===== config.mk =====
export PLATFORM = ihp-sg13g2
export DESIGN_NAME = act_loader
export DESIGN_NICKNAME = d
export VERILOG_FILES = /design/src/rtl/act_loader.sv
export SDC_FILE = /design/constraint.sdc
export NUM_CORES = 1
export LEC_CHECK = 0
export BUFFER_PORTS_ARGS = -buffer_cell sg13g2_buf_2
export CELL_PAD_IN_SITES_DETAIL_PLACEMENT = 0
export CELL_PAD_IN_SITES_GLOBAL_PLACEMENT = 1
export CORE_UTILIZATION = 32
export DETAILED_ROUTE_END_ITERATION = 10
export PLACE_DENSITY_LB_ADDON = 0.3
export RECOVER_POWER = 100
export SLEW_MARGIN = 15
export SYNTH_ARGS = -nofsm -noshare
export SYNTH_HDL_FRONTEND = slang
export SYNTH_SLANG_ARGS = --single-unit

===== constraint.sdc =====
create_clock -name i_clk -period 6.2 [get_ports i_clk]
set_clock_uncertainty 0.2 [all_clocks]
set_input_delay 1.24 -clock i_clk [delete_from_list [all_inputs] [get_ports i_clk]]
set_output_delay 1.24 -clock i_clk [all_outputs]
set_load 0.005 [all_outputs]

===== src/rtl/act_loader.sv =====
// rtl/act_loader.sv - packs streamed activations into memory words and writes them to sequential addresses
module act_loader #(
   parameter int GROUP_SIZE       = 2,
   parameter int ACTIVATION_WIDTH = 8,
   parameter int LOG_MAX_ADDRESS  = 16,
   parameter int LOG_MAX_VALUES   = 20
) (
   input  logic                                 i_clk,
   input  logic                                 i_rst,
   input  logic                                 i_configure,
   input  logic [LOG_MAX_ADDRESS-1:0]           i_base_address,
   input  logic [LOG_MAX_VALUES-1:0]            i_num_values,
   input  logic                                 i_valid_in,
   input  logic [ACTIVATION_WIDTH-1:0]          i_data_in,
   output logic                                 o_avail_out,
   output logic [GROUP_SIZE*ACTIVATION_WIDTH-1:0] o_data_write,
   output logic [LOG_MAX_ADDRESS-1:0]           o_addr_write,
   output logic                                 o_write,
   output logic                                 o_busy,
   output logic                                 o_done
);

   localparam int LANE_W = (GROUP_SIZE > 1) ? $clog2(GROUP_SIZE) : 1;
   localparam int WORD_W = GROUP_SIZE * ACTIVATION_WIDTH;

   typedef enum logic [1:0] {
      S_IDLE = 2'd0,
      S_LOAD = 2'd1,
      S_DONE = 2'd2
   } state_t;

   state_t                     r_state;
   state_t                     w_state_next;
   logic [LOG_MAX_ADDRESS-1:0] r_addr_cnt;
   logic [LOG_MAX_VALUES-1:0]  r_remaining;
   logic [LANE_W-1:0]          r_lane;
   logic [WORD_W-1:0]          r_pack;
   logic [WORD_W-1:0]          r_data_write;
   logic [LOG_MAX_ADDRESS-1:0] r_addr_write;
   logic                       r_write;

   logic                       w_accept;
   logic                       w_last;
   logic                       w_group_full;
   logic                       w_flush;
   logic [WORD_W-1:0]          w_pack_next;

   // avail is decoded from state alone so the producer never sees a combinational path from valid
   assign o_avail_out  = (r_state == S_LOAD);
   assign o_busy       = (r_state != S_IDLE);
   assign o_done       = (r_state == S_DONE);
   assign o_data_write = r_data_write;
   assign o_addr_write = r_addr_write;
   assign o_write      = r_write;

   assign w_accept     = i_valid_in && o_avail_out;
   assign w_last       = w_accept && (r_remaining == LOG_MAX_VALUES'(1));
   assign w_group_full = w_accept && (r_lane == LANE_W'(GROUP_SIZE - 1));
   assign w_flush      = w_last || w_group_full;

   // Insert the incoming activation into its lane of the partially built word
   always_comb begin
      w_pack_next = r_pack;
      for (int i = 0; i < GROUP_SIZE; i++) begin
         if (r_lane == LANE_W'(i)) begin
            w_pack_next[i*ACTIVATION_WIDTH +: ACTIVATION_WIDTH] = i_data_in;
         end
      end
   end

   // State register
   always_ff @(posedge i_clk or posedge i_rst) begin
      if (i_rst) begin
         r_state <= S_IDLE;
      end else begin
         r_state <= w_state_next;
      end
   end

   // Next-state decode; configure only matters in IDLE, an empty load goes straight to DONE
   always_comb begin
      w_state_next = r_state;
      case (r_state)
         S_IDLE: begin
            if (i_configure) begin
               w_state_next = (i_num_values != '0) ? S_LOAD : S_DONE;
            end
         end
         S_LOAD: begin
            if (w_last) begin
               w_state_next = S_DONE;
            end
         end
         S_DONE: begin
            w_state_next = S_IDLE;
         end
         default: begin
            w_state_next = S_IDLE;
         end
      endcase
   end

   // Load counters and pack register; the pack register restarts empty for each group
   always_ff @(posedge i_clk or posedge i_rst) begin
      if (i_rst) begin
         r_addr_cnt  <= '0;
         r_remaining <= '0;
         r_lane      <= '0;
         r_pack      <= '0;
      end else begin
         if (r_state == S_IDLE && i_configure) begin
            r_addr_cnt  <= i_base_address;
            r_remaining <= i_num_values;
            r_lane      <= '0;
            r_pack      <= '0;
         end else if (w_accept) begin
            r_remaining <= r_remaining - LOG_MAX_VALUES'(1);
            if (w_flush) begin
               r_lane     <= '0;
               r_pack     <= '0;
               r_addr_cnt <= r_addr_cnt + LOG_MAX_ADDRESS'(1);
            end else begin
               r_lane <= r_lane + LANE_W'(1);
               r_pack <= w_pack_next;
            end
         end
      end
   end

   // Registered memory write port; data and address hold between strobes
   always_ff @(posedge i_clk or posedge i_rst) begin
      if (i_rst) begin
         r_write      <= 1'b0;
         r_data_write <= '0;
         r_addr_write <= '0;
      end else begin
         r_write <= w_flush;
         if (w_flush) begin
            r_data_write <= w_pack_next;
            r_addr_write <= r_addr_cnt;
         end
      end
   end

endmodule


===== ihp-sg13g2_excerpts/config.mk =====
# Some lines of ihp-sg13g2/config.mk
# The design's config.mk overrides what is set with ?=.
export DONT_USE_CELLS += \
sg13g2_lgcp_1 \
sg13g2_sighold \
sg13g2_slgcp_1 \
sg13g2_dfrbp_2
export IO_PLACER_V ?= Metal2
export IO_PLACER_H ?= Metal3
export MIN_ROUTING_LAYER    ?= Metal2
export MAX_ROUTING_LAYER    ?= Metal5

===== ihp-sg13g2_excerpts/tech.lef =====
# Some lines of ihp-sg13g2/lef/sg13g2_tech.lef
LAYER Metal1
  TYPE ROUTING ;
  DIRECTION HORIZONTAL ;
  PITCH 0.42 ;
  WIDTH 0.16 ;
END Metal1
LAYER Metal2
  TYPE ROUTING ;
  DIRECTION VERTICAL ;
  PITCH 0.48 ;
  WIDTH 0.20 ;
END Metal2
LAYER Metal3
  TYPE ROUTING ;
  DIRECTION HORIZONTAL ;
  PITCH 0.42 ;
  WIDTH 0.20 ;
END Metal3
LAYER Metal4
  TYPE ROUTING ;
  DIRECTION VERTICAL ;
  PITCH 0.48 ;
  WIDTH 0.20 ;
END Metal4
LAYER Metal5
  TYPE ROUTING ;
  DIRECTION HORIZONTAL ;
  PITCH 0.42 ;
  WIDTH 0.20 ;
END Metal5
# Some lines of ihp-sg13g2/lef/sg13g2_stdcell.lef
SITE CoreSite
  CLASS CORE ;
  SIZE 0.48 BY 3.78 ;
END CoreSite

===== ihp-sg13g2_excerpts/setRC.tcl =====
# Some lines of ihp-sg13g2/setRC.tcl
# Resistance in kohm and capacitance in pF, per um of wire. Final timing uses extracted values instead.
set_layer_rc -layer Metal2 -resistance 2.53519E-03 -capacitance 1.69121E-04
set_layer_rc -layer Metal3 -resistance 1.54329E-03 -capacitance 1.82832E-04
set_layer_rc -layer Metal4 -resistance 6.31424E-04 -capacitance 1.66454E-04
set_layer_rc -layer Metal5 -resistance 6.84051E-04 -capacitance 8.57431E-05
set_wire_rc -signal -resistance 2.07259E-03 -capacitance 1.73072E-04
set_wire_rc -clock -resistance 2.48603E-03 -capacitance 1.44812E-04

===== ihp-sg13g2_excerpts/cells.lib =====
/* Parts of the Liberty data used for synthesis and timing (excerpt, values as in the source).
   Cells: for some kinds of gate, the type with the most instances after synthesis of the first run.
   Some cells of the worst setup path after synthesis of the first run are included. Delay tables
   are given for some arcs of that path. Other cells, attributes and tables are omitted. */
/* ihp-sg13g2/lib/sg13g2_stdcell_typ_1p20V_25C.lib */
library (sg13g2_stdcell_typ_1p20V_25C) {
  delay_model : table_lookup;
  capacitive_load_unit (1,pf);
  leakage_power_unit : "1pW";
  time_unit : "1ns";
  voltage_unit : "1V";
  nom_temperature : 25;
  nom_voltage : 1.2;
  operating_conditions (sg13g2_stdcell_typ_1p20V_25C) {
    process : 1;
    temperature : 25;
    voltage : 1.2;
  }
  lu_table_template (TIMING_DELAY_7x7ds1) {
    variable_1 : input_net_transition;
    variable_2 : total_output_net_capacitance;
  }
  cell (sg13g2_buf_8) {
    area : 23.5872;
    pin (X) {
      direction : "output";
      function : "A";
      timing () {
        related_pin : "A";
        timing_sense : positive_unate;
        timing_type : combinational;
        cell_fall (TIMING_DELAY_7x7ds1) {
          index_1 ("0.0186, 0.0966, 0.174, 0.3294, 0.6408, 1.263, 2.5074");
          index_2 ("0.001, 0.1872, 0.312, 0.5184, 0.864, 1.44, 2.4");
          values ( \
            "0.0630408, 0.128584, 0.164302, 0.222447, 0.319423, 0.480942, 0.749679", \
            "0.100198, 0.166951, 0.202729, 0.260967, 0.357986, 0.519298, 0.787991", \
            "0.124937, 0.193854, 0.229647, 0.287936, 0.384826, 0.546217, 0.814808", \
            "0.160674, 0.234479, 0.270332, 0.328381, 0.425315, 0.58644, 0.855168", \
            "0.209615, 0.292884, 0.329405, 0.386781, 0.483137, 0.643491, 0.912004", \
            "0.270826, 0.368124, 0.405768, 0.465241, 0.5607, 0.720198, 0.98756", \
            "0.347584, 0.465706, 0.509064, 0.569767, 0.666411, 0.82741, 1.09411" \
          );
        }
      }
    }
    pin (A) {
      direction : "input";
      capacitance : 0.00856578;
    }
  }
  cell (sg13g2_dfrbpq_1) {
    area : 48.9888;
    cell_leakage_power : 510.516;
    pin (Q) {
      direction : "output";
      function : "IQ";
    }
    pin (CLK) {
      direction : "input";
      capacitance : 0.00276968;
    }
    pin (D) {
      direction : "input";
      capacitance : 0.00141962;
    }
    pin (RESET_B) {
      direction : "input";
      capacitance : 0.00508666;
    }
    ff (IQ,IQN) {
      clear : "RESET_B'";
      clocked_on : "CLK";
      next_state : "D";
    }
  }
  cell (sg13g2_inv_1) {
    area : 5.4432;
    cell_leakage_power : 63.0032;
    pin (Y) {
      direction : "output";
      function : "!(A)";
    }
    pin (A) {
      direction : "input";
      capacitance : 0.00286745;
    }
  }
  cell (sg13g2_nand2_1) {
    area : 7.2576;
    cell_leakage_power : 81.2456;
    pin (Y) {
      direction : "output";
      function : "!(A*B)";
    }
    pin (A) {
      direction : "input";
      capacitance : 0.00288593;
    }
    pin (B) {
      direction : "input";
      capacitance : 0.00297812;
    }
  }
  cell (sg13g2_nand4_1) {
    area : 10.8864;
    pin (Y) {
      direction : "output";
      function : "!(A*B*C*D)";
      timing () {
        related_pin : "C";
        timing_sense : negative_unate;
        timing_type : combinational;
        cell_fall (TIMING_DELAY_7x7ds1) {
          index_1 ("0.0186, 0.0966, 0.174, 0.3294, 0.6408, 1.263, 2.5074");
          index_2 ("0.001, 0.0234, 0.039, 0.0648, 0.108, 0.18, 0.3");
          values ( \
            "0.0791897, 0.257114, 0.379621, 0.581898, 0.920276, 1.48483, 2.42468", \
            "0.10484, 0.287102, 0.410026, 0.612881, 0.951772, 1.51633, 2.45636", \
            "0.122763, 0.31317, 0.436788, 0.639716, 0.978718, 1.5433, 2.48382", \
            "0.149237, 0.359991, 0.487556, 0.692292, 1.03187, 1.59691, 2.53813", \
            "0.184844, 0.43981, 0.57861, 0.793643, 1.13878, 1.70466, 2.64554", \
            "0.231357, 0.56474, 0.728882, 0.968928, 1.3381, 1.91894, 2.86522", \
            "0.305536, 0.750595, 0.96008, 1.24848, 1.67121, 2.30329, 3.28792" \
          );
        }
      }
    }
    pin (A) {
      direction : "input";
      capacitance : 0.00287103;
    }
    pin (B) {
      direction : "input";
      capacitance : 0.00301034;
    }
    pin (C) {
      direction : "input";
      capacitance : 0.00302907;
    }
    pin (D) {
      direction : "input";
      capacitance : 0.00299934;
    }
  }
  cell (sg13g2_nor2_1) {
    area : 7.2576;
    cell_leakage_power : 82.9235;
    pin (Y) {
      direction : "output";
      function : "!(A+B)";
    }
    pin (A) {
      direction : "input";
      capacitance : 0.00304068;
    }
    pin (B) {
      direction : "input";
      capacitance : 0.00291906;
    }
  }
  cell (sg13g2_o21ai_1) {
    area : 9.072;
    cell_leakage_power : 126.64;
    pin (Y) {
      direction : "output";
      function : "!((A1+A2)*B1)";
    }
    pin (A1) {
      direction : "input";
      capacitance : 0.00337155;
    }
    pin (A2) {
      direction : "input";
      capacitance : 0.0033406;
    }
    pin (B1) {
      direction : "input";
      capacitance : 0.00320963;
    }
  }
}

* Cells and area after synthesis of the first run, for the excerpt's cell types
** Instances and area
- dfrbpq_1 :: number 88, area of all instances 4311.0 µm²
- nor2_1 :: number 64, area of all instances 464.5 µm²
- nand2_1 :: number 34, area of all instances 246.8 µm²
- o21ai_1 :: number 28, area of all instances 254.0 µm²
- inv_1 :: number 25, area of all instances 136.1 µm²
- nand4_1 :: number 6, area of all instances 65.3 µm²
- buf_8 :: number 2, area of all instances 47.2 µm²
- types not in the excerpt (25) :: number 173, area of all instances 1980.7 µm²
- total :: number 420, area of all instances 7505.5 µm²

* Slew, load and delay along the worst setup path after synthesis of the first run
OpenSTA, ideal clock, no wires.
** Start of the path
- Path kind :: in2reg
- Arrival at the input port :: 1.2400 ns
** Arcs
- nand3b_1 :: timing arc B -> Y, edge in and out rise -> fall, slew at the input 0.0000 ns, output load 0.0026 pF, cell delay 0.0598 ns
- buf_2 :: timing arc A -> X, edge in and out fall -> fall, slew at the input 0.0523 ns, output load 0.0320 pF, cell delay 0.1187 ns
- nor4_2 :: timing arc B -> Y, edge in and out fall -> rise, slew at the input 0.0611 ns, output load 0.0093 pF, cell delay 0.1700 ns
- a21oi_2 :: timing arc A2 -> Y, edge in and out rise -> fall, slew at the input 0.1408 ns, output load 0.0198 pF, cell delay 0.1261 ns
- buf_8 :: timing arc A -> X, edge in and out fall -> fall, slew at the input 0.0874 ns, output load 0.0441 pF, cell delay 0.1112 ns
- nor4_2 :: timing arc B -> Y, edge in and out fall -> rise, slew at the input 0.0340 ns, output load 0.0156 pF, cell delay 0.1993 ns
- nand4_1 :: timing arc C -> Y, edge in and out rise -> fall, slew at the input 0.2066 ns, output load 0.0022 pF, cell delay 0.1391 ns
- nor2b_1 :: timing arc B_N -> Y, edge in and out fall -> fall, slew at the input 0.0800 ns, output load 0.0014 pF, cell delay 0.0863 ns
** At the end point
- Arrival time :: 2.2504 ns
- Data required time :: 5.8788 ns
- Path slack :: 3.6284 ns

==> results of run 1 <==
-- cell usage after synthesis (6+ instances only) --
cell      count
mux2_1       17
inv_1        25
nor2_1       64
nor4_1        7
dfrbpq_1     88
a22oi_1      17
nand2_1      34
nand4_1       6
a21oi_1      11
a221oi_1      6
nor3_1       24
nand3_1      15
xnor2_1       9
o21ai_1      28
and2_1       16
buf_1        11
-- kinds of logic after synthesis --
family	count (synthesis)	share of synthesized area, %
AND/OR/NAND/NOR	193	22.8
XOR/XNOR	14	2.71
AO/OA/AOI/OAI	64	8.69
buffers and inverters	44	4.28
flip-flops	88	57.4
multiplexers	17	4.11
-- power groups by stage --
stage | registers, uW | clock network (uW) | logic (uW)
2_1_floorplan | 1200 | 0 | 284
3_3_place_gp | 1230 | 0 | 439
3_5_place_dp | 1230 | 0 | 447
4_1_cts | 1230 | 586 | 447
5_1_grt | 1250 | 607 | 474
6_report | 1220 | 573 | 416
-- area by class of cell --
cell class | count | area, um2
clock buffers | 17 | 749
multi-input cells | 288 | 2830
fillers | 1481 | 14100
repair buffers | 118 | 940
flip-flops and latches | 88 | 4310
clock inverters | 8 | 43.5
inverters | 26 | 142
-- worst max-delay path by stage --
stage / from / end / slack, ns / cells past startpoint
2_1_floorplan: i_rst / o_addr_write[0]$_DFFE_PP0P_ / 3.03 / 1
3_3_place_gp: i_valid_in / o_data_write[6]$_DFFE_PP0P_ / 3.31 / 10
3_5_place_dp: i_valid_in / o_data_write[3]$_DFFE_PP0P_ / 3.23 / 10
4_1_cts: i_valid_in / o_data_write[7]$_DFFE_PP0P_ / 3.57 / 10
5_1_grt: i_valid_in / o_data_write[2]$_DFFE_PP0P_ / 3.16 / 10
6_report: i_valid_in / o_data_write[7]$_DFFE_PP0P_ / 3.35 / 10
-- registers in the layout (all words and copies together), names as in the netlist --
register	count
r_remaining	20
o_addr_write	16
r_lane	1
o_data_write	16
r_addr_cnt	16
r_pack	16
r_state	2
o_write	1
-- critical path: cells and delay by family --
family                 cells  cell delay (ns)
AOI/OAI and AO/OA          1             0.28
buffers and inverters      5             0.79
and+or+nand+nor            4             0.50
-- per-layer routing --
layer	GRT usage [%]	up-vias	wire (um)
Metal4	0	0	39
Metal5	0	-	0
Metal1	-	1761	-
Metal2	13.7	1477	7720
Metal3	10.5	10	7530
-- through the flow --
stage                     std cells  hold slack [ns]  setup slack [ns]
after global placement          520           0.0644              3.31
final                           545           0.0713              3.35
after CTS                       545           0.0750              3.57
after floorplan                 420           0.0541              3.03
after detailed placement        520           0.0663              3.23
after global routing            545           0.0826              3.16
-- layout by cell type, fill, tap and decap left out, drive strengths merged --
master	instances
a21o	1
a21oi	12
a221oi	6
a22oi	17
and2	16
and3	2
and4	4
buf	135
dfrbpq	88
inv	34
mux2	17
nand2	34
nand2b	5
nand3	15
nand3b	2
nand4	6
nor2	64
nor2b	5
nor3	25
nor4	12
o21ai	28
or2	2
or4	1
xnor2	9
xor2	5
==> results.md, run 1 <==
* Grt ovf at 0
* Primary FF master, synth: dfrbpq_1
* Seq/Total Area, Yosys at 57.4%
* Worst hold stages at 1
* Worst Tran Pin Value at 0.472 ns
* DIE AREA at 35400 um2
* Combinational Power Share at 18.8%
* CTS clk-pin slew, worst paths at 0.03 ns
* Critical path arrival at 2.81 ns
* Violated checks: max-fanout violations
* Gp weighted congestion at 0.500
* CP max FO at 8
* Power Total at 2210 uW
* Ranking of synthesized cells by area: dfrbpq_1 (57%), nor2_1 (6.2%), mux2_1 (4.1%), o21ai_1 (3.4%), nand2_1 (3.3%)
* Hold endpoint: r_pack[13]$_DFFE_PP0P_
* IO Port Bufs at 83
* P per Cell Area at 246 nW/um2
* Crit-path cells: buf_1 -> nand3b_1 -> nor4_1 -> a21oi_1 -> inv_1 -> buf_1 -> buf_1 -> buf_1 -> nor2_1 -> nor3_1
* Num rows at 40
* Share of cells above drive strength 1 at 11.9%
* Post-Route WL at 15300 um
* Switching share of power at 23.4%
* Crit path max-delay cell type: a21oi_1
* Initial antenna violation count at 0
* Starting Density at 32.5%
* Count of final setup violators at 0
* DR vias at 3248
* Most frequent CP cell: buf_1
* Gr usage total at 5.97%
* Hpwl dp at 11900 um
* Post-Syn Area at 7510 um2
* Reg2reg end: o_data_write[7]$_DFFE_PP0P_
* Mapped Cells at 420
* Final hold vios at 0
* Largest net degree at the start of global routing at 17
* Post-Syn Area per Cell at 17.9 um2
* Yosys reg bits at 88
* Worst r2r path cells at 9
* Root buffer cell: buf_8
* Reg2Reg Setup Slack at 3.99 ns
* Clock Sinks at 88
* Clock tree buffer depth at 2
* Antenna Cells at 0
* Part of the power in registers at 55.3%
* Core Area at 23100 um2
* Max incr delay on CP at 0.28 ns
* Tcrit/Tclk final at 46.0%
* DIE WIDTH at 188 um
* Total CTS buffers at 17
* Cell taking the most area after synthesis: dfrbpq_1
* Vias in the first global route at 3610
* Max-slew violation count at 0
* Pins over their fanout limit at 1
* # Taps at 0
* Area delta synth->final at 20.0%
* Unique masters post-synth at 32
* TritonRoute pass-1 iters at 3
* Worst setup EP type: register
* Peak Freq at 351 MHz
* Share of the synthesized area in the top cell type at 57.4%
* Routed wire per std cell at 28.1 um
* CP Class: input port to register
* Synth warn at 1
* Internal at 1690 uW
* Placed inst area at 8340 um2
* Fin nets at 587
* Slew headroom at 81.2%
* Number of remaining DRC errors at 0
* Final Util at 39.0%
* DRT iter0 DRCs at 97
* R2r startpoint: r_remaining[7]$_DFFE_PP0P_
* Max cap viols at 0
* CP Data Required Time at 6.16 ns
* Synthesized Nets at 468
* Hold Buf Count CTS at 0
* Post_cts resized at 0
* Hold Crit Start: r_pack[13]$_DFFE_PP0P_
* Total Neg Setup Slack at 0 ns
* Status: finished with violations
* Fin area at 9010 um2
* Ports at 84
* Minimum clock period after layout at 2.85 ns
* Routed Antenna Nets at 0
* TritonCTS clock tree: built
* P_leak at 0.922 uW
* Post-CTS setup buffers at 0
* Htree depth at 4
* Drt via density at 5.96
* Clock power frac at 25.9%
* First-pass GRT wire length at 23700 um
* Hold Crit Class: register to register
* CP startpoint kind: input port
* Die Y at 188 um
* Unrepaired setup endpoints after global routing: false
* Skew-Pair Late Insertion Delay at 0.30 ns
* Largest vdd supply drop at 2.98 mV
* Psw at 519 uW
(Power assumes the default switching activity.)
==> run 2: changes to the inputs <==
ABC_AREA = 1   (was default)
clock period = 2.4 ns   (was 6.2 ns; I/O delays follow)
==> results.md, run 2 <==
* Status: finished with violations
* Violated checks: max-fanout violations
* Metal2 wire length at 8250 um
* First-pass GRT wire length at 24600 um
* TritonCTS clock tree: built
* Root buffer cell: buf_8
* Routed wire per std cell at 26.2 um
* DIE WIDTH at 190 um
* Pre-CTS setup slack at 0.404 ns
* CP startpoint kind: register
* DR vias at 3532
* CP max FO at 5
* Antenna Cells at 0
* Worst setup EP type: register
* TritonRoute pass-1 iters at 4
* Top cells by count, synth: dfrbpq_1 (88), o21ai_1 (82), nand2_1 (81)
* Post-Syn Area per Cell at 16.3 um2
* Final hold vios at 0
* Critical path arrival at 2.04 ns
* Pins over their fanout limit at 1
* Hpwl dp at 12700 um
* Post-CTS setup buffers at 0
* Ranking of synthesized cells by area: dfrbpq_1 (56%), o21ai_1 (9.7%), nand2_1 (7.6%), a21oi_1 (3.3%), nor2_1 (3.2%)
* Crit-path leading delay family: simple AND/OR/NAND/NOR gates
* Most frequent cells in the layout: dfrbpq_1 (88), buf_1 (83), nand2_1 (82), o21ai_1 (82), inv_1 (53)
* # Taps at 0
* Minimum clock period after layout at 2.07 ns
* Max incr delay on CP at 0.34 ns
* Post-Syn Area at 7700 um2
* Largest vdd supply drop at 9.65 mV
* Htree depth at 4
* Total CTS buffers at 17
* Max FFs per register at 20
* Worst Path Buf+Inv at 2
* Gp weighted congestion at 0.515
* Grt ovf at 0
* Power Total at 5990 uW
* CTS clk-pin slew, worst paths at 0.03 ns
* Yosys reg bits at 88
* Largest Register: r_remaining
* P_leak at 0.920 uW
* IO Port Bufs at 83
* Count of final setup violators at 0
* Worst Tran Pin Value at 0.385 ns
* Cell taking the most area after synthesis: dfrbpq_1
* P per Cell Area at 644 nW/um2
* DIE AREA at 36100 um2
* Mapped Cells at 473
* Max cap viols at 0
* Crit-path cells: nor2_1 -> nand2_2 -> nor2_2 -> nand2_1 -> nor4_1 -> nand2_2 -> inv_1 -> nand3b_1 -> nor2_2 -> inv_2 -> o21ai_1 -> nand2_1 -> o21ai_1
* Slew headroom at 84.7%
* Starting Density at 32.9%
* Clock tree buffer depth at 2
* Crit path max-delay cell type: nor4_1
* Fin nets at 649
* Metal3 WL at 7530 um
* Drt via density at 5.82
* Primary FF master, synth: dfrbpq_1
* Share of cells above drive strength 1 at 12.9%
* Share of the synthesized area in the top cell type at 56.0%
* Core Area at 23400 um2
* Routed Antenna Nets at 0
* Skew-Pair Late Insertion Delay at 0.29 ns
* Clock Sinks at 88
* Hold Crit Class: register to register
* Final Util at 39.8%
* Vias in the first global route at 3811
* Commonest non-fill, non-tap cell in the layout: dfrbpq_1
* Synth warn at 1
* DRT iter0 DRCs at 139
* Gr usage total at 5.98%
* Peak Freq at 483 MHz
* Hold Buf Count CTS at 0
* WL Metal4 at 97 um
* Top layer reached by signal wires: Metal4
* Post-Route WL at 15900 um
* Max-slew violation count at 0
* Area delta synth->final at 20.7%
* Seq/Total Area, Yosys at 56.0%
* Initial antenna violation count at 0
* Number of remaining DRC errors at 0
* Synthesized Nets at 521
* CP Data Required Time at 2.37 ns
* CP Class: register to register
* Total Neg Setup Slack at 0 ns
* Ports at 84
* Unrepaired setup endpoints after global routing: false
* Slack of the critical path at 0.329 ns
* Unique masters post-synth at 28
* Num rows at 40
* Die Y at 190 um
* Largest net degree at the start of global routing at 17
* Top-count cell post-synth: dfrbpq_1
* Post_cts resized at 0
* Tcrit/Tclk final at 86.3%
==> run 2: cell types whose count changed after synthesis, sizes merged, moves of 10 or more <==
cell | before | now
inv | 26 | 50
nand2 | 34 | 85
a21oi | 12 | 28
nor3 | 25 | 9
mux2 | 17 | 7
o21ai | 28 | 82
nor2 | 64 | 39
and2 | 16 | 0
==> run 2: power by group <==
part           switching (uW)  internal, uW
combinational             822           544
sequential                263          2890
clock                     461          1010
total                    1550          4440
==> run 2: layout make-up <==
type	count	area, um2
Clock buffer	17	749
Fill cell	1519	14100
Sequential cell	88	4310
Inverter	50	281
Multi-Input combinational cell	313	2870
Timing Repair Buffer	131	1040
Clock inverter	8	43.5
==> run 2: final timing paths <==
check	startpoint	endpoint	slack [ns]	depth (start not counted)
hold reg to reg	o_data_write[1]$_DFFE_PP0P_	o_data_write[1]$_DFFE_PP0P_	0.08	2
setup reg to reg	r_remaining[0]$_DFFE_PP0P_	r_remaining[19]$_DFFE_PP0P_	0.33	13
hold / removal	o_data_write[1]$_DFFE_PP0P_	o_data_write[1]$_DFFE_PP0P_	0.08	2
max in group asynchronous	i_rst	r_remaining[1]$_DFFE_PP0P_	1.08	4
min in group asynchronous	i_rst	r_addr_cnt[5]$_DFFE_PP0P_	0.37	2
setup / recovery	r_remaining[0]$_DFFE_PP0P_	r_remaining[19]$_DFFE_PP0P_	0.33	13
==> run 2: worst min-delay path, stage by stage, from the launching register on <==
cell	delay, ns
dfrbpq_1	0.17
nand2_1	0.04
o21ai_1	0.04
==> run 2: cells by family (layout without fill, tap and decap cells) <==
| group | Yosys count | after routing | share of synthesized area (%) |
|---|---|---|---|
| flip-flops | 88 | 88 | 56.0 |
| AO/OA/AOI/OAI | 130 | 130 | 16.0 |
| buffers and inverters | 72 | 206 | 6.22 |
| AND/OR/NAND/NOR | 162 | 162 | 17.5 |
| XOR/XNOR | 14 | 14 | 2.64 |
| multiplexers | 7 | 7 | 1.65 |
==> run 2: routing by layer <==
layer | GRT usage [%] | up-vias
Metal5 | 0 | -
Metal4 | 0 | 0
Metal3 | 10.3 | 20
Metal2 | 14.0 | 1600
Metal1 | - | 1912
==> run 2: through the flow <==
step           instance area, um2  hold WS [ns]  cells
6_report                     9290        0.0844    607
5_1_grt                      9290         0.104    607
4_1_cts                      9400        0.0902    607
3_5_place_dp                 8600        0.0809    582
3_3_place_gp                 8600        0.0770    582
2_1_floorplan                7700        0.0657    473
